This design was run with modified .lib files in place of the original ASAP7 PDK's. Gate delays, capacitances and power were changed (see the excerpt below), so these are not the results of the original ASAP7. The PDK's .lef, .gds and wire RC files are unchanged.

`src/rtl/snake_pkg.sv`:
```
// Shared definitions for the snake game core.
// Direction codes, grid defaults and the start-cell helper.
package snake_pkg;

    localparam int DEF_GRID_W  = 32;
    localparam int DEF_GRID_H  = 24;
    localparam int DEF_MAX_LEN = 64;

    typedef enum logic [1:0] {
        DIR_LEFT  = 2'd0,
        DIR_TOP   = 2'd1,
        DIR_RIGHT = 2'd2,
        DIR_DOWN  = 2'd3
    } dir_t;

    typedef enum logic [1:0] {
        ST_IDLE,
        ST_SCAN,
        ST_COMMIT,
        ST_OVER
    } state_t;

    // Cell in the middle of the grid, where the snake starts.
    function automatic int mid_cell(input int w, input int h);
        return (h / 2) * w + w / 2;
    endfunction

endpackage

```
`src/rtl/snake_body_ring.sv`:
```
// Ring buffer of snake body cells, segment 0 is the head.
// Async scan/tail read ports, registered rd port.
module snake_body_ring
    import snake_pkg::*;
#(
    parameter int MAX_LEN = DEF_MAX_LEN,
    parameter int ADDR_W  = 10,
    parameter logic [ADDR_W-1:0] RST_POS = '0
) (
    input  logic                       clk,
    input  logic                       reset,
    input  logic                       i_push,
    input  logic                       i_adv,
    input  logic [ADDR_W-1:0]          i_data,
    input  logic [$clog2(MAX_LEN)-1:0] i_scan_idx,
    input  logic [$clog2(MAX_LEN)-1:0] i_rd_idx,
    input  logic [$clog2(MAX_LEN):0]   i_length,
    output logic [ADDR_W-1:0]          o_scan_pos,
    output logic [ADDR_W-1:0]          o_tail_pos,
    output logic [ADDR_W-1:0]          o_rd_pos
);

    localparam int IDX_W = $clog2(MAX_LEN);
    localparam logic [IDX_W-1:0] C_IDX_ONE = IDX_W'(1);

    logic [ADDR_W-1:0] r_mem [MAX_LEN];
    logic [IDX_W-1:0]  r_head_ptr;
    logic [IDX_W-1:0]  r_tail_ptr;
    logic [ADDR_W-1:0] r_rd_pos;
    logic [IDX_W-1:0]  w_scan_addr;
    logic [IDX_W-1:0]  w_rd_addr;
    logic [IDX_W-1:0]  w_push_addr;

    // Segment i lives i slots behind the head pointer.
    assign w_scan_addr = r_head_ptr - i_scan_idx;
    assign w_rd_addr   = r_head_ptr - i_rd_idx;
    assign w_push_addr = r_head_ptr + C_IDX_ONE;

    assign o_scan_pos = r_mem[w_scan_addr];
    assign o_tail_pos = r_mem[r_tail_ptr];
    assign o_rd_pos   = r_rd_pos;

    // Head/tail pointers: head always steps on push, tail only when told.
    always_ff @(posedge clk) begin
        if (reset) begin
            r_head_ptr <= '0;
            r_tail_ptr <= '0;
        end else if (i_push) begin
            r_head_ptr <= w_push_addr;
            if (i_adv) begin
                r_tail_ptr <= r_tail_ptr + C_IDX_ONE;
            end
        end
    end

    // Body storage: reset seeds the single starting segment.
    always_ff @(posedge clk) begin
        if (reset) begin
            r_mem[0] <= RST_POS;
        end else if (i_push) begin
            r_mem[w_push_addr] <= i_data;
        end
    end

    // Debug/render read port, zero outside the live body.
    always_ff @(posedge clk) begin
        if (reset) begin
            r_rd_pos <= '0;
        end else if ({1'b0, i_rd_idx} < i_length) begin
            r_rd_pos <= r_mem[w_rd_addr];
        end else begin
            r_rd_pos <= '0;
        end
    end

endmodule

```
`src/rtl/snake_core.sv`:
```
// Snake game step engine: IDLE -> SCAN -> COMMIT, terminal OVER.
// SNAKE_WRAP_EN: defined = edges wrap, undefined = leaving grid ends game.
module snake_core
    import snake_pkg::*;
#(
    parameter int GRID_W  = DEF_GRID_W,
    parameter int GRID_H  = DEF_GRID_H,
    parameter int MAX_LEN = DEF_MAX_LEN,
    parameter int ADDR_W  = $clog2(GRID_W * GRID_H)
) (
    input  logic                       clk,
    input  logic                       reset,
    input  logic                       tick,
    input  logic [1:0]                 direction,
    input  logic [ADDR_W-1:0]          apple_pos,
    input  logic [$clog2(MAX_LEN)-1:0] rd_idx,
    output logic [ADDR_W-1:0]          head_pos,
    output logic [ADDR_W-1:0]          tail_pos,
    output logic [$clog2(MAX_LEN):0]   length,
    output logic [ADDR_W-1:0]          rd_pos,
    output logic                       busy,
    output logic                       apple_eaten,
    output logic                       game_over
);

    localparam int IDX_W = $clog2(MAX_LEN);
    localparam int LEN_W = IDX_W + 1;

    localparam logic [ADDR_W-1:0] C_MID      = ADDR_W'(mid_cell(GRID_W, GRID_H));
    localparam logic [ADDR_W-1:0] C_ONE      = ADDR_W'(1);
    localparam logic [ADDR_W-1:0] C_W        = ADDR_W'(GRID_W);
    localparam logic [ADDR_W-1:0] C_COL_LAST = ADDR_W'(GRID_W - 1);
    localparam logic [ADDR_W-1:0] C_ROW_LAST = ADDR_W'(GRID_H - 1);
    localparam logic [ADDR_W-1:0] C_VSPAN    = ADDR_W'((GRID_H - 1) * GRID_W);
    localparam logic [LEN_W-1:0]  C_MAXLEN   = LEN_W'(MAX_LEN);
    localparam logic [LEN_W-1:0]  C_LEN_ONE  = LEN_W'(1);
    localparam logic [IDX_W-1:0]  C_IDX_ONE  = IDX_W'(1);

    state_t            r_state;
    state_t            w_state_nx;
    dir_t              r_heading;
    dir_t              w_dir;
    logic [ADDR_W-1:0] r_head_pos;
    logic [ADDR_W-1:0] r_next;
    logic              r_grow;
    logic [LEN_W-1:0]  r_length;
    logic [IDX_W-1:0]  r_scan_idx;
    logic              r_apple_eaten;

    logic [ADDR_W-1:0] w_next;
    logic              w_oob;
    logic              w_grow;
    logic [ADDR_W-1:0] w_col;
    logic [ADDR_W-1:0] w_row;
    logic              w_accept;
    logic              w_last;
    logic              w_hit;
    logic              w_push;
    logic              w_adv;
    logic [ADDR_W-1:0] w_scan_pos;

    // Reversal requests are dropped: keep the current heading.
    assign w_dir = (dir_t'(direction ^ 2'b10) == r_heading) ?
                   r_heading : dir_t'(direction);

    assign w_col    = r_head_pos % C_W;
    assign w_row    = r_head_pos / C_W;
    assign w_grow   = (w_next == apple_pos);
    assign w_accept = tick && (r_state == ST_IDLE);

    // The tail cell is vacated on a non-growing step, so skip it then.
    assign w_last = ({1'b0, r_scan_idx} == (r_length - C_LEN_ONE));
    assign w_hit  = (r_state == ST_SCAN) && (r_grow || !w_last) &&
                    (w_scan_pos == r_next);

    assign w_push = (r_state == ST_COMMIT);
    assign w_adv  = !(r_grow && (r_length < C_MAXLEN));

    assign head_pos    = r_head_pos;
    assign length      = r_length;
    assign busy        = (r_state != ST_IDLE);
    assign apple_eaten = r_apple_eaten;
    assign game_over   = (r_state == ST_OVER);

    // Next head cell from the effective direction, with edge handling.
    always_comb begin
        w_next = r_head_pos;
        w_oob  = 1'b0;
        unique case (w_dir)
            DIR_LEFT: begin
                if (w_col == '0) begin
`ifdef SNAKE_WRAP_EN
                    w_next = r_head_pos + C_COL_LAST;
`else
                    w_oob = 1'b1;
`endif
                end else begin
                    w_next = r_head_pos - C_ONE;
                end
            end
            DIR_RIGHT: begin
                if (w_col == C_COL_LAST) begin
`ifdef SNAKE_WRAP_EN
                    w_next = r_head_pos - C_COL_LAST;
`else
                    w_oob = 1'b1;
`endif
                end else begin
                    w_next = r_head_pos + C_ONE;
                end
            end
            DIR_TOP: begin
                if (w_row == '0) begin
`ifdef SNAKE_WRAP_EN
                    w_next = r_head_pos + C_VSPAN;
`else
                    w_oob = 1'b1;
`endif
                end else begin
                    w_next = r_head_pos - C_W;
                end
            end
            DIR_DOWN: begin
                if (w_row == C_ROW_LAST) begin
`ifdef SNAKE_WRAP_EN
                    w_next = r_head_pos - C_VSPAN;
`else
                    w_oob = 1'b1;
`endif
                end else begin
                    w_next = r_head_pos + C_W;
                end
            end
        endcase
    end

    // State register.
    always_ff @(posedge clk) begin
        if (reset) begin
            r_state <= ST_IDLE;
        end else begin
            r_state <= w_state_nx;
        end
    end

    // Next-state logic.
    always_comb begin
        w_state_nx = r_state;
        unique case (r_state)
            ST_IDLE: begin
                if (tick) begin
                    w_state_nx = w_oob ? ST_OVER : ST_SCAN;
                end
            end
            ST_SCAN: begin
                if (w_hit) begin
                    w_state_nx = ST_OVER;
                end else if (w_last) begin
                    w_state_nx = ST_COMMIT;
                end
            end
            ST_COMMIT: w_state_nx = ST_IDLE;
            ST_OVER:   w_state_nx = ST_OVER;
        endcase
    end

    // Step datapath: latch request, walk the body, then commit.
    always_ff @(posedge clk) begin
        if (reset) begin
            r_heading     <= DIR_RIGHT;
            r_head_pos    <= C_MID;
            r_next        <= '0;
            r_grow        <= 1'b0;
            r_length      <= C_LEN_ONE;
            r_scan_idx    <= '0;
            r_apple_eaten <= 1'b0;
        end else begin
            r_apple_eaten <= 1'b0;
            if (w_accept) begin
                r_heading  <= w_dir;
                r_next     <= w_next;
                r_grow     <= w_grow;
                r_scan_idx <= '0;
            end else if (r_state == ST_SCAN) begin
                r_scan_idx <= r_scan_idx + C_IDX_ONE;
            end
            if (r_state == ST_COMMIT) begin
                r_head_pos    <= r_next;
                r_apple_eaten <= r_grow;
                if (r_grow && (r_length < C_MAXLEN)) begin
                    r_length <= r_length + C_LEN_ONE;
                end
            end
        end
    end

    snake_body_ring #(
        .MAX_LEN (MAX_LEN),
        .ADDR_W  (ADDR_W),
        .RST_POS (C_MID)
    ) u_ring (
        .clk        (clk),
        .reset      (reset),
        .i_push     (w_push),
        .i_adv      (w_adv),
        .i_data     (r_next),
        .i_scan_idx (r_scan_idx),
        .i_rd_idx   (rd_idx),
        .i_length   (r_length),
        .o_scan_pos (w_scan_pos),
        .o_tail_pos (tail_pos),
        .o_rd_pos   (rd_pos)
    );

endmodule

```
`config.mk`:
```
export PLATFORM = asap7
export DESIGN_NAME = snake_core
export DESIGN_NICKNAME = d
export VERILOG_FILES = /design/src/rtl/snake_pkg.sv /design/src/rtl/snake_body_ring.sv /design/src/rtl/snake_core.sv
export SDC_FILE = /design/constraint.sdc
export NUM_CORES = 1
export LEC_CHECK = 0
export ABC_CLOCK_PERIOD_IN_PS = 390
export BC_NLDM_LIB_FILES = /design/modified/asap7sc7p5t_AO_RVT_FF_nldm_211120.lib /design/modified/asap7sc7p5t_INVBUF_RVT_FF_nldm_220122.lib /design/modified/asap7sc7p5t_OA_RVT_FF_nldm_211120.lib /design/modified/asap7sc7p5t_SIMPLE_RVT_FF_nldm_211120.lib /design/modified/asap7sc7p5t_SEQ_RVT_FF_nldm_220123.lib
export CORE_UTILIZATION = 65
export CORNER = BC
export DETAILED_ROUTE_END_ITERATION = 16
export DONT_BUFFER_PORTS = 1
export HOLD_SLACK_MARGIN = 2.0
export PLACE_DENSITY = 0.82
export SLEW_MARGIN = 20
export SYNTH_ARGS = -nofsm -noshare
export SYNTH_HDL_FRONTEND = slang
export SYNTH_HIERARCHICAL = 1
export SYNTH_MINIMUM_KEEP_SIZE = 0
export SYNTH_SLANG_ARGS = --single-unit
```
`constraint.sdc`:
```
# times in ps, capacitances in fF
create_clock -name clk -period 390 [get_ports clk]
set_input_delay 78 -clock clk [delete_from_list [all_inputs] [get_ports clk]]
set_output_delay 78 -clock clk [all_outputs]
set_load 0.5 [all_outputs]
```
`asap7_excerpts/config.mk`:
```
# Some lines of asap7/config.mk
# A value set with ?= is a default, which the design's own settings replace.
export DONT_USE_CELLS          = *x1p*_ASAP7* *xp*_ASAP7*
export DONT_USE_CELLS          += SDF* ICG*
export IO_PLACER_H             ?= M4
export IO_PLACER_V             ?= M5
export PLACE_DENSITY ?= 0.60
export MIN_ROUTING_LAYER       ?= M2
export MIN_CLK_ROUTING_LAYER   ?= M4
export MAX_ROUTING_LAYER       ?= M7
```
`asap7_excerpts/tech.lef`:
```
# Some lines of asap7/lef/asap7_tech_1x_201209.lef
LAYER M2
  TYPE ROUTING ;
  DIRECTION HORIZONTAL ;
  WIDTH 0.018 ;
  PITCH 0.045 0.036 ;
END M2
LAYER M3
  TYPE ROUTING ;
  DIRECTION VERTICAL ;
  PITCH 0.036 ;
  WIDTH 0.018 ;
END M3
LAYER M4
  TYPE ROUTING ;
  DIRECTION HORIZONTAL ;
  PITCH 0.048 ;
  WIDTH 0.024 ;
END M4
LAYER M5
  TYPE ROUTING ;
  DIRECTION VERTICAL ;
  PITCH 0.048 ;
  WIDTH 0.024 ;
END M5
LAYER M6
  TYPE ROUTING ;
  DIRECTION HORIZONTAL ;
  PITCH 0.064 ;
  WIDTH 0.032 ;
END M6
LAYER M7
  TYPE ROUTING ;
  DIRECTION VERTICAL ;
  PITCH 0.064 ;
  WIDTH 0.032 ;
  TYPE ROUTING ;
  DIRECTION VERTICAL ;
END M7
# Some lines of asap7/lef/asap7sc7p5t_28_R_1x_220121a.lef
SITE asap7sc7p5t
  CLASS CORE ;
  SIZE 0.054 BY 0.270 ;
END asap7sc7p5t
```
`asap7_excerpts/setRC.tcl`:
```
# Some lines of asap7/setRC.tcl
# Resistance in kohm and capacitance in fF, per um of wire. Final timing uses extracted values instead.
set_layer_rc -layer M2 -resistance 4.62311E-02 -capacitance 1.84542E-01
set_layer_rc -layer M3 -resistance 3.63251E-02 -capacitance 1.53955E-01
set_layer_rc -layer M4 -resistance 2.03083E-02 -capacitance 1.89434E-01
set_layer_rc -layer M5 -resistance 1.93005E-02 -capacitance 1.71593E-01
set_layer_rc -layer M6 -resistance 1.18619E-02 -capacitance 1.76146E-01
set_layer_rc -layer M7 -resistance 1.25311E-02 -capacitance 1.47030E-01
set_wire_rc -signal -resistance 3.23151E-02 -capacitance 1.73323E-01
set_wire_rc -clock -resistance 5.13971E-02 -capacitance 1.44549E-01
```
`asap7_excerpts/modified/cells.lib`:
```
/* modified .lib (not the original values) */
/* Excerpt of the modified library that the flow read. Cells: for some kinds of gate, the type with
   the most instances after synthesis (run 1). It also covers part of the worst setup path after
   synthesis (run 1). Delay tables are given for some arcs of that path, cut to the rows and columns
   near its slews and loads. Of an arc's conditions, only those that set its delay on the path are
   kept. Further tables are examples, with their first few index points only. All files have the
   units and conditions of the first. Other cells, attributes and tables are omitted. */
/* /design/modified/asap7sc7p5t_AO_RVT_FF_nldm_211120.lib (modified) */
library (asap7sc7p5t_AO_RVT_FF_nldm_211120) {
  delay_model : table_lookup;
  capacitive_load_unit (1,ff);
  leakage_power_unit : "1pW";
  time_unit : "1ps";
  voltage_unit : "1V";
  nom_voltage : 0.77;
  lu_table_template (delay_template_7x7_x1) {
    variable_1 : input_net_transition;
    variable_2 : total_output_net_capacitance;
  }
  cell (AO21x1_ASAP7_75t_R) {
    area : 0.08748;
    leakage_power () {
      value : 100.058;
    }
    pin (Y) {
      direction : output;
      function : "(A1 * A2) + (B)";
      timing () {
        related_pin : "A2";
        timing_sense : positive_unate;
        timing_type : combinational;
        cell_rise (delay_template_7x7_x1) {
          index_1 ("5, 10, 20");
          index_2 ("0.72, 1.44, 2.88");
          values ( \
            "12.2666, 14.5143, 18.5405", \
            "13.6353, 15.8799, 19.9102", \
            "15.7839, 18.0834, 22.1421" \
          );
        }
      }
    }
    pin (A1) {
      direction : input;
      capacitance : 0.595208;
    }
    pin (A2) {
      direction : input;
      capacitance : 0.608806;
    }
    pin (B) {
      direction : input;
      capacitance : 0.609084;
    }
  }
}
/* /design/modified/asap7sc7p5t_INVBUF_RVT_FF_nldm_220122.lib (modified) */
library (asap7sc7p5t_INVBUF_RVT_FF_nldm_211120) {
  lu_table_template (delay_template_7x7_x1) {
    variable_1 : input_net_transition;
    variable_2 : total_output_net_capacitance;
  }
  cell (BUFx2_ASAP7_75t_R) {
    area : 0.0729;
    leakage_power () {
      value : 183.525;
    }
    pin (Y) {
      direction : output;
      function : "A";
      timing () {
        related_pin : "A";
        timing_sense : positive_unate;
        timing_type : combinational;
        cell_fall (delay_template_7x7_x1) {
          index_1 ("10, 20, 40");
          index_2 ("2.88, 5.76, 11.52");
          values ( \
            "13.7961, 16.825, 22.377", \
            "16.3035, 19.3346, 24.8528", \
            "20.2106, 23.3451, 28.9358" \
          );
        }
      }
    }
    pin (A) {
      direction : input;
      capacitance : 0.69245;
    }
  }
  cell (INVx1_ASAP7_75t_R) {
    area : 0.04374;
    leakage_power () {
      value : 55.7737;
    }
    pin (Y) {
      direction : output;
      function : "!A";
      timing () {
        related_pin : "A";
        timing_sense : negative_unate;
        timing_type : combinational;
        cell_fall (delay_template_7x7_x1) {
          index_1 ("40, 80");
          index_2 ("5.76, 11.52");
          values ( \
            "19.6199, 29.453", \
            "25.6514, 38.1852" \
          );
        }
      }
    }
    pin (A) {
      direction : input;
      capacitance : 0.663205;
    }
  }
}
/* /design/modified/asap7sc7p5t_OA_RVT_FF_nldm_211120.lib (modified) */
library (asap7sc7p5t_OA_RVT_FF_nldm_211120) {
  lu_table_template (delay_template_7x7_x1) {
    variable_1 : input_net_transition;
    variable_2 : total_output_net_capacitance;
  }
  power_lut_template (power_template_7x7_x1) {
    variable_1 : input_transition_time;
    variable_2 : total_output_net_capacitance;
  }
  cell (OA211x2_ASAP7_75t_R) {
    area : 0.11664;
    leakage_power () {
      value : 287.859;
    }
    pin (Y) {
      direction : output;
      function : "(A1 * B * C) + (A2 * B * C)";
      internal_power () {
        related_pin : "C";
        when : "(!A1 * A2 * B)";
        rise_power (power_template_7x7_x1) {
          index_1 ("5, 10");
          index_2 ("1.44, 2.88, 5.76");
          values ( \
            "0.237034, 0.24323, 0.252767", \
            "0.234835, 0.240822, 0.250442" \
          );
        }
      }
    }
    pin (A1) {
      direction : input;
      capacitance : 0.465403;
    }
    pin (A2) {
      direction : input;
      capacitance : 0.49056;
    }
    pin (B) {
      direction : input;
      capacitance : 0.375835;
    }
    pin (C) {
      direction : input;
      capacitance : 0.384644;
    }
  }
  cell (OA21x2_ASAP7_75t_R) {
    area : 0.10206;
    pin (Y) {
      direction : output;
      function : "(A1 * B) + (A2 * B)";
      timing () {
        related_pin : "A1";
        timing_sense : positive_unate;
        timing_type : combinational;
        cell_fall (delay_template_7x7_x1) {
          index_1 ("5, 10");
          index_2 ("1.44, 2.88");
          values ( \
            "12.7416, 14.6058", \
            "13.5417, 15.4021" \
          );
        }
      }
    }
    pin (A1) {
      direction : input;
      capacitance : 0.531787;
    }
    pin (A2) {
      direction : input;
      capacitance : 0.557701;
    }
    pin (B) {
      direction : input;
      capacitance : 0.547236;
    }
  }
}
/* /design/modified/asap7sc7p5t_SIMPLE_RVT_FF_nldm_211120.lib (modified) */
library (asap7sc7p5t_SIMPLE_RVT_FF_nldm_250407) {
  lu_table_template (delay_template_7x7) {
    variable_1 : input_net_transition;
    variable_2 : total_output_net_capacitance;
  }
  power_lut_template (power_template_7x7) {
    variable_1 : input_transition_time;
    variable_2 : total_output_net_capacitance;
  }
  cell (AND2x2_ASAP7_75t_R) {
    area : 0.08748;
    pin (Y) {
      direction : output;
      function : "(A * B)";
      timing () {
        related_pin : "A";
        timing_sense : positive_unate;
        timing_type : combinational;
        cell_rise (delay_template_7x7) {
          index_1 ("10, 20");
          index_2 ("1.44, 2.88");
          values ( \
            "10.4777, 12.1579", \
            "11.6477, 13.3368" \
          );
        }
      }
    }
    pin (A) {
      direction : input;
      capacitance : 0.582493;
    }
    pin (B) {
      direction : input;
      capacitance : 0.594321;
    }
  }
  cell (AND3x1_ASAP7_75t_R) {
    area : 0.08748;
    cell_leakage_power : 123.161;
    leakage_power () {
      value : 123.161;
    }
    pin (Y) {
      direction : output;
      function : "(A * B * C)";
    }
    pin (A) {
      direction : input;
      capacitance : 0.672922;
    }
    pin (B) {
      direction : input;
      capacitance : 0.63082;
    }
    pin (C) {
      direction : input;
      capacitance : 0.66478;
    }
  }
  cell (FAx1_ASAP7_75t_R) {
    area : 0.20412;
    pin (CON) {
      direction : output;
      function : "(!A * !B) + (!A * !CI) + (!B * !CI)";
    }
    pin (SN) {
      direction : output;
      function : "(A * B * !CI) + (A * !B * CI) + (!A * B * CI) + (!A * !B * !CI)";
      timing () {
        related_pin : "CI";
        timing_sense : positive_unate;
        timing_type : combinational;
        when : "(A * !B)";
        cell_rise (delay_template_7x7) {
          index_1 ("5, 10");
          index_2 ("0.72, 1.44, 2.88");
          values ( \
            "19.9861, 26.9593, 40.7341", \
            "21.0785, 28.0997, 41.918" \
          );
        }
      }
    }
    pin (A) {
      direction : input;
      capacitance : 2.22718;
    }
    pin (B) {
      direction : input;
      capacitance : 2.44376;
    }
    pin (CI) {
      direction : input;
      capacitance : 1.79991;
    }
  }
  cell (MAJx2_ASAP7_75t_R) {
    area : 0.13122;
    cell_leakage_power : 181.365;
    leakage_power () {
      value : 181.365;
    }
    pin (Y) {
      direction : output;
      function : "(A * B) + (A * C) + (B * C)";
    }
    pin (A) {
      direction : input;
      capacitance : 0.719497;
    }
    pin (B) {
      direction : input;
      capacitance : 1.36326;
    }
    pin (C) {
      direction : input;
      capacitance : 1.174;
    }
  }
  cell (NAND2x1_ASAP7_75t_R) {
    area : 0.08748;
    cell_leakage_power : 102.232;
    leakage_power () {
      value : 102.232;
    }
    pin (Y) {
      direction : output;
      function : "(!A) + (!B)";
      timing () {
        related_pin : "B";
        timing_sense : negative_unate;
        timing_type : combinational;
        cell_rise (delay_template_7x7) {
          index_1 ("10, 20");
          index_2 ("0.72, 1.44");
          values ( \
            "4.91644, 6.24733", \
            "6.32911, 8.0892" \
          );
        }
      }
      internal_power () {
        related_pin : "B";
        rise_power (power_template_7x7) {
          index_1 ("5, 10, 20");
          index_2 ("0.72, 1.44, 2.88");
          values ( \
            "0.235683, 0.257677, 0.277802", \
            "0.214957, 0.234039, 0.256235", \
            "0.207629, 0.219045, 0.23436" \
          );
        }
      }
    }
    pin (A) {
      direction : input;
      capacitance : 1.25162;
    }
    pin (B) {
      direction : input;
      capacitance : 1.25344;
    }
  }
  cell (NOR2x1_ASAP7_75t_R) {
    area : 0.08748;
    cell_leakage_power : 78.4427;
    leakage_power () {
      value : 78.4427;
    }
    pin (Y) {
      direction : output;
      function : "(!A * !B)";
      timing () {
        related_pin : "A";
        timing_sense : negative_unate;
        timing_type : combinational;
        cell_rise (delay_template_7x7) {
          index_1 ("5, 10, 20");
          index_2 ("0.72, 1.44, 2.88");
          values ( \
            "8.23732, 10.5307, 15.0163", \
            "9.71692, 12.0835, 16.5916", \
            "11.6231, 14.4448, 19.4539" \
          );
        }
      }
    }
    pin (A) {
      direction : input;
      capacitance : 1.27464;
    }
    pin (B) {
      direction : input;
      capacitance : 1.2919;
    }
  }
  cell (OR3x1_ASAP7_75t_R) {
    area : 0.08748;
    cell_leakage_power : 99.7452;
    leakage_power () {
      value : 99.7452;
    }
    pin (Y) {
      direction : output;
      function : "(A) + (B) + (C)";
    }
    pin (A) {
      direction : input;
      capacitance : 0.555641;
    }
    pin (B) {
      direction : input;
      capacitance : 0.521209;
    }
    pin (C) {
      direction : input;
      capacitance : 0.549328;
    }
  }
  cell (OR4x1_ASAP7_75t_R) {
    area : 0.10206;
    pin (Y) {
      direction : output;
      function : "(A) + (B) + (C) + (D)";
      timing () {
        related_pin : "D";
        timing_sense : positive_unate;
        timing_type : combinational;
        cell_fall (delay_template_7x7) {
          index_1 ("5, 10, 20");
          index_2 ("1.44, 2.88, 5.76");
          values ( \
            "19.8486, 23.1435, 28.69", \
            "20.4036, 23.695, 29.241", \
            "21.4635, 24.7547, 30.2907" \
          );
        }
      }
    }
    pin (A) {
      direction : input;
      capacitance : 0.558391;
    }
    pin (B) {
      direction : input;
      capacitance : 0.521598;
    }
    pin (C) {
      direction : input;
      capacitance : 0.520484;
    }
    pin (D) {
      direction : input;
      capacitance : 0.535877;
    }
  }
  cell (XNOR2x2_ASAP7_75t_R) {
    area : 0.16038;
    cell_leakage_power : 214.567;
    leakage_power () {
      value : 214.567;
    }
    pin (Y) {
      direction : output;
      function : "(A * B) + (!A * !B)";
      timing () {
        related_pin : "B";
        timing_sense : negative_unate;
        timing_type : combinational;
        when : "!A";
        cell_fall (delay_template_7x7) {
          index_1 ("5, 10, 20");
          index_2 ("1.44, 2.88");
          values ( \
            "18.1744, 20.0945", \
            "19.0625, 20.9788", \
            "20.4761, 22.3934" \
          );
        }
      }
    }
    pin (A) {
      direction : input;
      capacitance : 0.85497;
    }
    pin (B) {
      direction : input;
      capacitance : 0.801329;
    }
  }
}
/* /design/modified/asap7sc7p5t_SEQ_RVT_FF_nldm_220123.lib (modified) */
library (asap7sc7p5t_SEQ_RVT_FF_nldm_220123) {
  lu_table_template (delay_template_7x7) {
    variable_1 : input_net_transition;
    variable_2 : total_output_net_capacitance;
  }
  power_lut_template (passive_power_template_7x1) {
    variable_1 : input_transition_time;
  }
  cell (DFFHQNx1_ASAP7_75t_R) {
    area : 0.2916;
    leakage_power () {
      value : 191.386;
    }
    pin (QN) {
      direction : output;
      function : "IQN";
      timing () {
        related_pin : "CLK";
        timing_sense : non_unate;
        timing_type : rising_edge;
        cell_rise (delay_template_7x7) {
          index_1 ("5, 10");
          index_2 ("0.72, 1.44, 2.88");
          values ( \
            "23.2909, 25.5895, 29.3477", \
            "24.3762, 26.6473, 30.4098" \
          );
        }
      }
    }
    pin (CLK) {
      direction : input;
      capacitance : 0.480249;
      internal_power () {
        when : "(!D * !QN)";
        fall_power (passive_power_template_7x1) {
          index_1 ("5, 10");
          values ( \
            "0.751836, 0.745767" \
          );
        }
      }
    }
    pin (D) {
      direction : input;
      capacitance : 0.571642;
    }
    ff (IQN,IQNN) {
      clocked_on : "CLK";
      next_state : "!D";
    }
  }
}
```
(results with the modified .lib)
The excerpt's cells in the synthesized netlist (run 1)
Instances and area: NAND2x1 (count 868, area 75.933 sq um); AO21x1 (count 768, area 67.185 sq um); DFFHQNx1 (count 707, area 206.161 sq um); AND3x1 (count 664, area 58.087 sq um); OA211x2 (count 642, area 74.883 sq um); BUFx2 (count 627, area 45.708 sq um); OR3x1 (count 506, area 44.265 sq um); INVx1 (count 504, area 22.045 sq um); OA21x2 (count 331, area 33.782 sq um); AND2x2 (count 226, area 19.770 sq um); NOR2x1 (count 203, area 17.758 sq um); OR4x1 (count 62, area 6.328 sq um); XNOR2x2 (count 37, area 5.934 sq um); MAJx2 (count 9, area 1.181 sq um); FAx1 (count 2, area 0.408 sq um); other types (25) (count 341, area 43.507 sq um); total (count 6497, area 722.935 sq um).

Slew, load and delay along the worst setup path after synthesis (run 1)
Ideal clock, no wire load.

Path kind: register -> register. Launch clock arrival: 0.0 ps.

Arcs: DFFHQNx1 (timing arc CLK -> QN, edges rise -> rise, slew at the input 0.0 ps, fanout 1, load 0.83 fF, arc delay 22.6 ps); BUFx3 (timing arc A -> Y, edges rise -> rise, slew at the input 9.2 ps, fanout 9, load 6.61 fF, arc delay 14.6 ps); BUFx2 (timing arc A -> Y, edges rise -> rise, slew at the input 13.1 ps, fanout 10, load 6.76 fF, arc delay 18.4 ps); AND2x2 (timing arc A -> Y, edges rise -> rise, slew at the input 18.4 ps, fanout 1, load 1.80 fF, arc delay 11.9 ps); FAx1 (timing arc CI -> SN, edges rise -> rise, slew at the input 6.6 ps, fanout 4, load 2.74 fF, arc delay 39.8 ps); INVx1 (timing arc A -> Y, edges rise -> fall, slew at the input 47.0 ps, fanout 10, load 6.75 fF, arc delay 22.5 ps); BUFx2 (timing arc A -> Y, edges fall -> fall, slew at the input 29.8 ps, fanout 10, load 5.90 fF, arc delay 21.4 ps); BUFx2 (timing arc A -> Y, edges fall -> fall, slew at the input 14.5 ps, fanout 10, load 4.09 fF, arc delay 16.2 ps); BUFx2 (timing arc A -> Y, edges fall -> fall, slew at the input 10.7 ps, fanout 10, load 4.93 fF, arc delay 16.1 ps); AND3x1 (timing arc B -> Y, edges fall -> fall, slew at the input 12.3 ps, fanout 1, load 0.44 fF, arc delay 8.3 ps); OR5x1 (timing arc B -> Y, edges fall -> fall, slew at the input 3.5 ps, fanout 1, load 1.25 fF, arc delay 20.8 ps); NAND2x1 (timing arc B -> Y, edges fall -> rise, slew at the input 10.0 ps, fanout 1, load 0.61 fF, arc delay 4.7 ps); AO21x1 (timing arc A2 -> Y, edges rise -> rise, slew at the input 6.1 ps, fanout 1, load 0.94 fF, arc delay 13.2 ps); AOI211x1 (timing arc A2 -> Y, edges rise -> fall, slew at the input 9.1 ps, fanout 1, load 1.15 fF, arc delay 14.4 ps); OAI22x1 (timing arc A2 -> Y, edges fall -> rise, slew at the input 20.9 ps, fanout 1, load 0.80 fF, arc delay 8.7 ps); XNOR2x2 (timing arc B -> Y, edges rise -> fall, slew at the input 11.9 ps, fanout 1, load 0.52 fF, arc delay 18.1 ps); OR4x1 (timing arc C -> Y, edges fall -> fall, slew at the input 4.7 ps, fanout 1, load 0.48 fF, arc delay 16.8 ps); OR5x1 (timing arc E -> Y, edges fall -> fall, slew at the input 6.1 ps, fanout 1, load 0.54 fF, arc delay 21.6 ps); OR4x1 (timing arc D -> Y, edges fall -> fall, slew at the input 7.2 ps, fanout 2, load 1.83 fF, arc delay 21.0 ps); AND4x1 (timing arc D -> Y, edges fall -> fall, slew at the input 10.9 ps, fanout 2, load 1.46 fF, arc delay 10.7 ps); OR3x1 (timing arc B -> Y, edges fall -> fall, slew at the input 6.6 ps, fanout 1, load 0.53 fF, arc delay 13.2 ps); OA21x2 (timing arc A1 -> Y, edges fall -> fall, slew at the input 5.4 ps, fanout 1, load 0.57 fF, arc delay 11.7 ps).

Arrival time: 366.5 ps. Required time: 386.3 ps. Setup slack: 19.8 ps.

(results with the modified .lib)
==> reports/results.ini, run 1 <==
[yosys]
ys_warn_count = 33
seq_area_frac_synth_pct = 28.52
yosys.cell_count.top_type = NAND2x1
ys_ff_latch = 707
synthArstFlopShare_pct = 0
synth_area_sq_um = 722.9
synth.avg_cell_area_sq_um = 0.1113
synthTopCellsByCount = NAND2x1 (868), AO21x1 (768), DFFHQNx1 (707)
yosysTopAreaCellShare_pct = 28.52
yosysTopAreaCell = DFFHQNx1
syn-num-nets = 6520
synth.distinct_cells = 40
ys.flop_type = DFFHQNx1
synthTopCellsByArea = DFFHQNx1 (29%), NAND2x1 (11%), OA211x2 (10%)
syn_inst = 6497

[finish]
synthToLayoutAreaGrowth_pct = -0.1674
num-nets-final = 6116
drive_gt1_share_pct = 25.91
diodes = 0

[route]
first_pass_iters = 6
vias_per_cell = 9.807
drt-m2-wl_um = 6277
m4_length_um = 5077
vias = 63010
routed_wl_um = 22530
ant_nets = 0
routed.top_layer = M7
drt_iter0_drc = 2209
drc = 0
wl_m3_um = 10290
wl_per_cell_um = 3.506

[timing]
setup_violations = 5
rsz0062_at_grt = false
min_period_ps = 409.5
fin_ws_ps = -19.46
fin_crit_sh_pct = 105.0
finalHoldViolations = 0
final_max_slew_viol_count = 0
tightest_slew_ps = 205.9
clock.fmax_ghz = 2.442
slew_headroom_pct = 35.67
fin_skew_ps = 8.860

[setup_path]
critPathSlowestCell = DFFHQNx3
worstPathMaxFanout = 55
cp_cell_sequence = BUFx6f, OA211x2, OR3x1, OA211x2, OR3x1, AND3x1, AO21x1
critPathLaunchType = flip-flop
critPathCaptureType = output pin
arrival_ps = 331
critPathRequiredTime_ps = 312
cp_slowest_stage_delay_ps = 56
path_class = reg -> out

[pwr]
power.density_nw_per_um2 = 8964
totalPowerFinal_mw = 6.470
leakagePower_nw = 927.9
peakVddDrop_mv = 4.547

[cts]
clk_latency_ps = 65
cts_tree = done
htreeDepth = 2
cts_buffers = 35
root_buffer = BUFx8
cts_buffer_depth = 3
clock_sinks = 707
cts.clk_slew.worst_paths_ps = 13

[placed_design]
hpwl_um = 14850
dp_slack_ps = 7.920
port_buffers = 0
place_congestion = 0.6514

[job]
maxCapViolCount = 0

[outcome]
violations = setup timing
status = complete, but fails checks

[global_route]
grt_max_degree = 65
grt_overflow = 0
grt_pass1_vias = 52530
grtUsageTotal_pct = 20.39
grt_pass1_wl_um = 31710

[hold_path]
hold_path_class = in -> reg

[die]
core_area_sq_um = 1106
rows = 123
dieArea_sq_um = 1250
die_y_um = 35.35
initial_core_util_pct = 65.34
die-width_um = 35.35
io_pins = 61

-- flip-flops by register name (all words and copies together) (netlist names), named ones only --
name and flops:
head_pos 10, r_grow 1, r_state 2, u_ring/r_mem 640, u_ring/r_tail_ptr 6, u_ring/o_rd_pos 10
u_ring/r_head_ptr 6, apple_eaten 1, length 7, r_scan_idx 6, r_next 10, r_heading 2
-- placed cells by master (no fill, tap or decap), types with 4 or more instances in the layout --
cell,instances
OA21x2,331
OA211x2,642
AND3x1,663
OAI22x1,8
AND4x1,37
OR3x1,506
BUFx8,5
OR5x1,24
NOR2x1,203
AND2x2,226
DFFHQNx1,705
NAND2x1,868
BUFx6f,80
OAI21x1,13
AO221x1,75
BUFx3,143
AO21x1,768
AO22x2,9
AOI21x1,25
AOI211x1,4
INVx1,503
MAJx2,9
INVx3,5
INVx4,4
BUFx5,4
XNOR2x2,38
AO22x1,12
OR2x2,16
OR4x1,62
BUFx4f,5
AOI22x1,26
BUFx16f,34
AO32x1,18
XOR2x2,18
-- worst paths after layout --
kind	start	end	depth (start not counted)	slack, ps
hold reg to reg	r_next[7]$_SDFFE_PP0P_	r_next[7]$_SDFFE_PP0P_	1	29
setup / recovery	flip-flop	tail_pos[2]	7	-19
hold / removal	reset	length[6]$_SDFFE_PP0P_	1	9
setup reg to reg	r_scan_idx[0]$_SDFFE_PP0P_	r_state[0]$_SDFFE_PP0P_	18	1
-- stage by stage --
| stage | cells | setup TNS (ps) | util (%) | hold WS [ps] | area, sq um |
|---|---|---|---|---|---|
| after floorplan | 6497 | 0 | - | 25.09 | 722.9 |
| after global placement | 6363 | 0 | 63.91 | 28.26 | 707.2 |
| after detailed placement | 6363 | 0 | 63.91 | 28.46 | 707.2 |
| after CTS | 6424 | 0 | 65.21 | 2.977 | 721.5 |
| after global routing | 6425 | 0 | 65.23 | 4.532 | 721.7 |
| final | 6425 | -51.19 | 65.23 | 8.871 | 721.7 |
-- where the power goes --
part / internal [mW] / total, mW / leakage (nW) / switching [mW]
Combinational: 0.872 / 2.05 / 764 / 1.18
Clock: 0.517 / 1.53 / 28.1 / 1.01
Sequential: 2.85 / 2.89 / 136 / 0.0382
-- layout make-up --
type	instances	area, sq um
multi-input cells	4620	445.3
clock buffers	47	12.71
flip-flops and latches	707	206.2
inverters	504	22.15
fillers	5928	384.8
clock inverters	14	1.589
well taps	308	8.981
repair buffers	225	24.73
-- cells by family (layout without fill, tap and decap cells) --
| family | count (synthesis) | count (layout) | share of synthesized area, % |
|---|---|---|---|
| buffers and inverters | 1170 | 790 | 9.880 |
| flip-flops | 707 | 707 | 28.52 |
| XOR/XNOR | 58 | 58 | 1.293 |
| adder cells (fa/ha/maj) | 11 | 11 | 0.2198 |
| AO/OA/AOI/OAI | 1938 | 1938 | 28.12 |
| AND/OR/NAND/NOR | 2613 | 2613 | 31.97 |
-- timing repair --
item / in CTS / in global routing
setup buffers: 0 / 1
hold buffers: 0 / 0
setup endpoints to repair: 7 / 9
cloned: 0 / 0
resized for setup: 1 / 5
pin swaps: 0 / 2
hold endpoints to repair: 0 / 0
-- worst max-delay path: cells and delay by family (launching register included) --
kind,cells,cell delay (ps)
AOI/OAI and AO/OA,3,79
buffers and inverters,1,28
DFF,1,56
and+or+nand+nor,3,46
-- layer usage --
metal / vias to the layer above / track usage (%)
M6: 6 / 0.009808
M7: - / 0.1278
M4: 714 / 10.27
M3: 7436 / 39.92
M1: 21830 / -
M5: 62 / 4.292
M2: 32970 / 45.35
(Power assumes the default switching activity.)
==> inputs of run 2 (changes only) <==
--- a/config.mk
+++ b/config.mk
@@ -7,13 +7,12 @@
 export LEC_CHECK = 0
 export ABC_CLOCK_PERIOD_IN_PS = 390
 export BC_NLDM_LIB_FILES = /design/modified/asap7sc7p5t_AO_RVT_FF_nldm_211120.lib /design/modified/asap7sc7p5t_INVBUF_RVT_FF_nldm_220122.lib /design/modified/asap7sc7p5t_OA_RVT_FF_nldm_211120.lib /design/modified/asap7sc7p5t_SIMPLE_RVT_FF_nldm_211120.lib /design/modified/asap7sc7p5t_SEQ_RVT_FF_nldm_220123.lib
-export CORE_UTILIZATION = 65
+export CORE_UTILIZATION = 31
 export CORNER = BC
 export DETAILED_ROUTE_END_ITERATION = 16
 export DONT_BUFFER_PORTS = 1
 export HOLD_SLACK_MARGIN = 2.0
-export PLACE_DENSITY = 0.82
-export SLEW_MARGIN = 20
+export PLACE_DENSITY = 0.45
 export SYNTH_ARGS = -nofsm -noshare
 export SYNTH_HDL_FRONTEND = slang
 export SYNTH_HIERARCHICAL = 1
(results with the modified .lib)
==> run 2 against run 1 <==
The flow now finishes without violations; non-clock buffer count rose by 59; combinational power rose by 5%; clock skew rose by 3.9 ps; largest cell class unchanged; sequential power barely moved; clock-buffer cell count rose by 4; global-route usage fell by 7.7 points; final cell count rose by 3.2%.
==> reports/results.ini, run 2 (same netlist as run 1, synthesis figures left out) <==
[timing]
hold-worst-slack_ps = 23.90  ; +15.03 ps
tns_ps = 0  ; +51.19 ps
finalHoldViolations = 0  ; unchanged
fin_ws_ps = 5.367  ; +24.83 ps
fin_skew_ps = 12.74  ; +3.878 ps
clock.fmax_ghz = 2.600  ; +6.5%
final_max_slew_viol_count = 0  ; unchanged
fin_crit_sh_pct = 98.62  ; -6.4 points
slew_headroom_pct = 49.10  ; +13 points
tightest_slew_ps = 162.9  ; -42.96 ps
min_period_ps = 384.6  ; -24.83 ps
rsz0062_at_grt = true
setup_violations = 0  ; -5

[placed_design]
dp_cells = 6551  ; +3.0%
dp_slack_ps = 2.712  ; -5.208 ps
port_buffers = 0  ; unchanged
post_dp_cell_area_sq_um = 715.4  ; +1.2%
hpwl_um = 19430  ; +31%
place_congestion = 0.6205  ; -4.7%

[route]
routed_wl_um = 28460  ; +26%
drt_iter0_drc = 1949  ; -12%
m4_length_um = 2964  ; -42%
wl_m3_um = 13640  ; +33%
ant_nets = 0  ; unchanged
drt-m2-wl_um = 11390  ; +81%
wl_per_cell_um = 4.293  ; +22%
first_pass_iters = 5  ; -1
vias = 63150  ; +0.22%
routed.top_layer = M5
drc = 0  ; unchanged
vias_per_cell = 9.526  ; -2.9%

[pwr]
p_int_mw = 4.556  ; +7.4%
p_switching_mw = 2.404  ; +7.9%
leakagePower_nw = 954.8  ; +2.9%
p_comb_share_pct = 30.9  ; -0.8 points
peakVddDrop_mv = 4.249  ; -6.5%
p_seq_share_pct = 41.5  ; -3.2 points
pwr-share-clk_pct = 27.6  ; +4.0 points
switching_share_pct = 34.53  ; +0.088 points
power.density_nw_per_um2 = 9428  ; +5.2%

[setup_path]
cp_cell_sequence = BUFx4, OA211x2, OR3x1, OA211x2, AO21x1, OA21x2, AO21x1
critPathRequiredTime_ps = 312  ; about the same
worstPathMaxFanout = 46  ; -16%
critPathSlowestCell = DFFHQNx2
reg2reg_from = r_scan_idx[0]$_SDFFE_PP0P_
path_delay_family = compound AO/OA/AOI/OAI gates
path_class = reg -> out
cp_slowest_stage_delay_ps = 41  ; -15 ps
critPathLaunchType = flip-flop
critPathCaptureType = output pin
worst-path-buf-inv = 1  ; unchanged
arrival_ps = 307  ; -25 ps

[die]
io_pins = 61  ; unchanged
dieArea_sq_um = 2529  ; +100%
die_y_um = 50.29  ; +42%
core_area_sq_um = 2318  ; +110%
die-width_um = 50.29  ; +42%
initial_core_util_pct = 31.19  ; -34 points
rows = 178  ; +45%

[cts]
cts_tree = done
root_buffer = BUFx16f
cts_buffers = 38  ; +8.6%
clk_latency_ps = 67  ; +2 ps
cts.clk_slew.worst_paths_ps = 23  ; +10 ps
cts_buffer_depth = 3  ; unchanged
clock_sinks = 707  ; unchanged
htreeDepth = 2  ; unchanged

[hold_path]
hp-start = tick
hold_path_class = in -> reg

[finish]
largest_reg_flops = 640  ; unchanged
synthToLayoutAreaGrowth_pct = 2.116
diodes = 0  ; unchanged
fillerInstances = 10970  ; +85%
layout_common_cells = NAND2x1 (868), AO21x1 (766), DFFHQNx1 (705)
largest-register = u_ring/r_mem
final_common_cell = NAND2x1
num-nets-final = 6178  ; +1.0%
drive_gt1_share_pct = 26.75  ; +0.84 points
instances_no_fill = 6629  ; +3.2%
fin_area_sq_um = 738.2  ; +2.3%

[global_route]
grt_pass1_wl_um = 37820  ; +19%
grt_max_degree = 62  ; -4.6%
grtUsageTotal_pct = 12.70  ; -7.7 points
grt_overflow = 0  ; unchanged
grt_pass1_vias = 50300  ; -4.2%

[job]
maxCapViolCount = 0  ; unchanged

[outcome]
status = completed

## run 2: cell types whose count changed in the layout (fill, tap and decap cells not counted), moves of 4 or more
cell | previous run | this run
BUFx8 | 5 | 1
BUFx3 | 143 | 189
BUFx6f | 80 | 85
BUFx16f | 34 | 10
BUFx24 | 1 | 34
## run 2: final cells by class
type	count	area (sq um)	area share, %
multi-input cells	4620	445.4	60.33
well taps	446	13.01	1.762
flip-flops and latches	707	206.2	27.93
inverters	504	22.15	3.000
clock inverters	17	2.274	0.3081
clock buffers	51	18.90	2.560
repair buffers	284	30.33	4.108
## run 2: power groups by stage
stage                     Clock, mW  Sequential (mW)  Combinational [mW]
after floorplan                   0             2.97                1.71
after global placement            0             2.98                2.10
after detailed placement          0             2.98                2.10
after CTS                      1.93             2.89                2.11
after global routing           2.01             2.88                2.20
final                          1.92             2.89                2.15
## run 2: worst paths after layout
check / cells after the start / endpoint / slack (ps)
max: 7 / tail_pos[5] / 5
min reg2reg: 2 / flip-flop / 28
max reg2reg: 18 / r_state[0]$_SDFFE_PP0P_ / 11
min: 3 / r_state[1]$_SDFFE_PP0P_ / 24
## run 2: per-stage QoR
step	power [mW]	utilization (%)
after floorplan	4.677	-
after global placement	5.083	30.87
after detailed placement	5.082	30.87
after CTS	6.933	31.81
after global routing	7.098	31.85
final	6.960	31.85
## run 2: tightest hold or removal path, stage by stage
cell and delay [ps]:
AND3x1 7, OAI21x1 4, AOI211x1 11
## run 2: metal layers
metal | track usage (%) | vias up
M7 | 0 | -
M6 | 0 | 0
M5 | 1.439 | 0
M4 | 3.656 | 243
M3 | 25.89 | 4459
M2 | 30.64 | 36490
M1 | - | 21950
## run 2: what timing repair did
action	CTS	global route
setup buffers	4	3
resized for setup	7	16
setup endpoints to repair	11	11
cloned	0	2
pin swaps	2	7
hold buffers	2	0
hold endpoints to repair	9	0
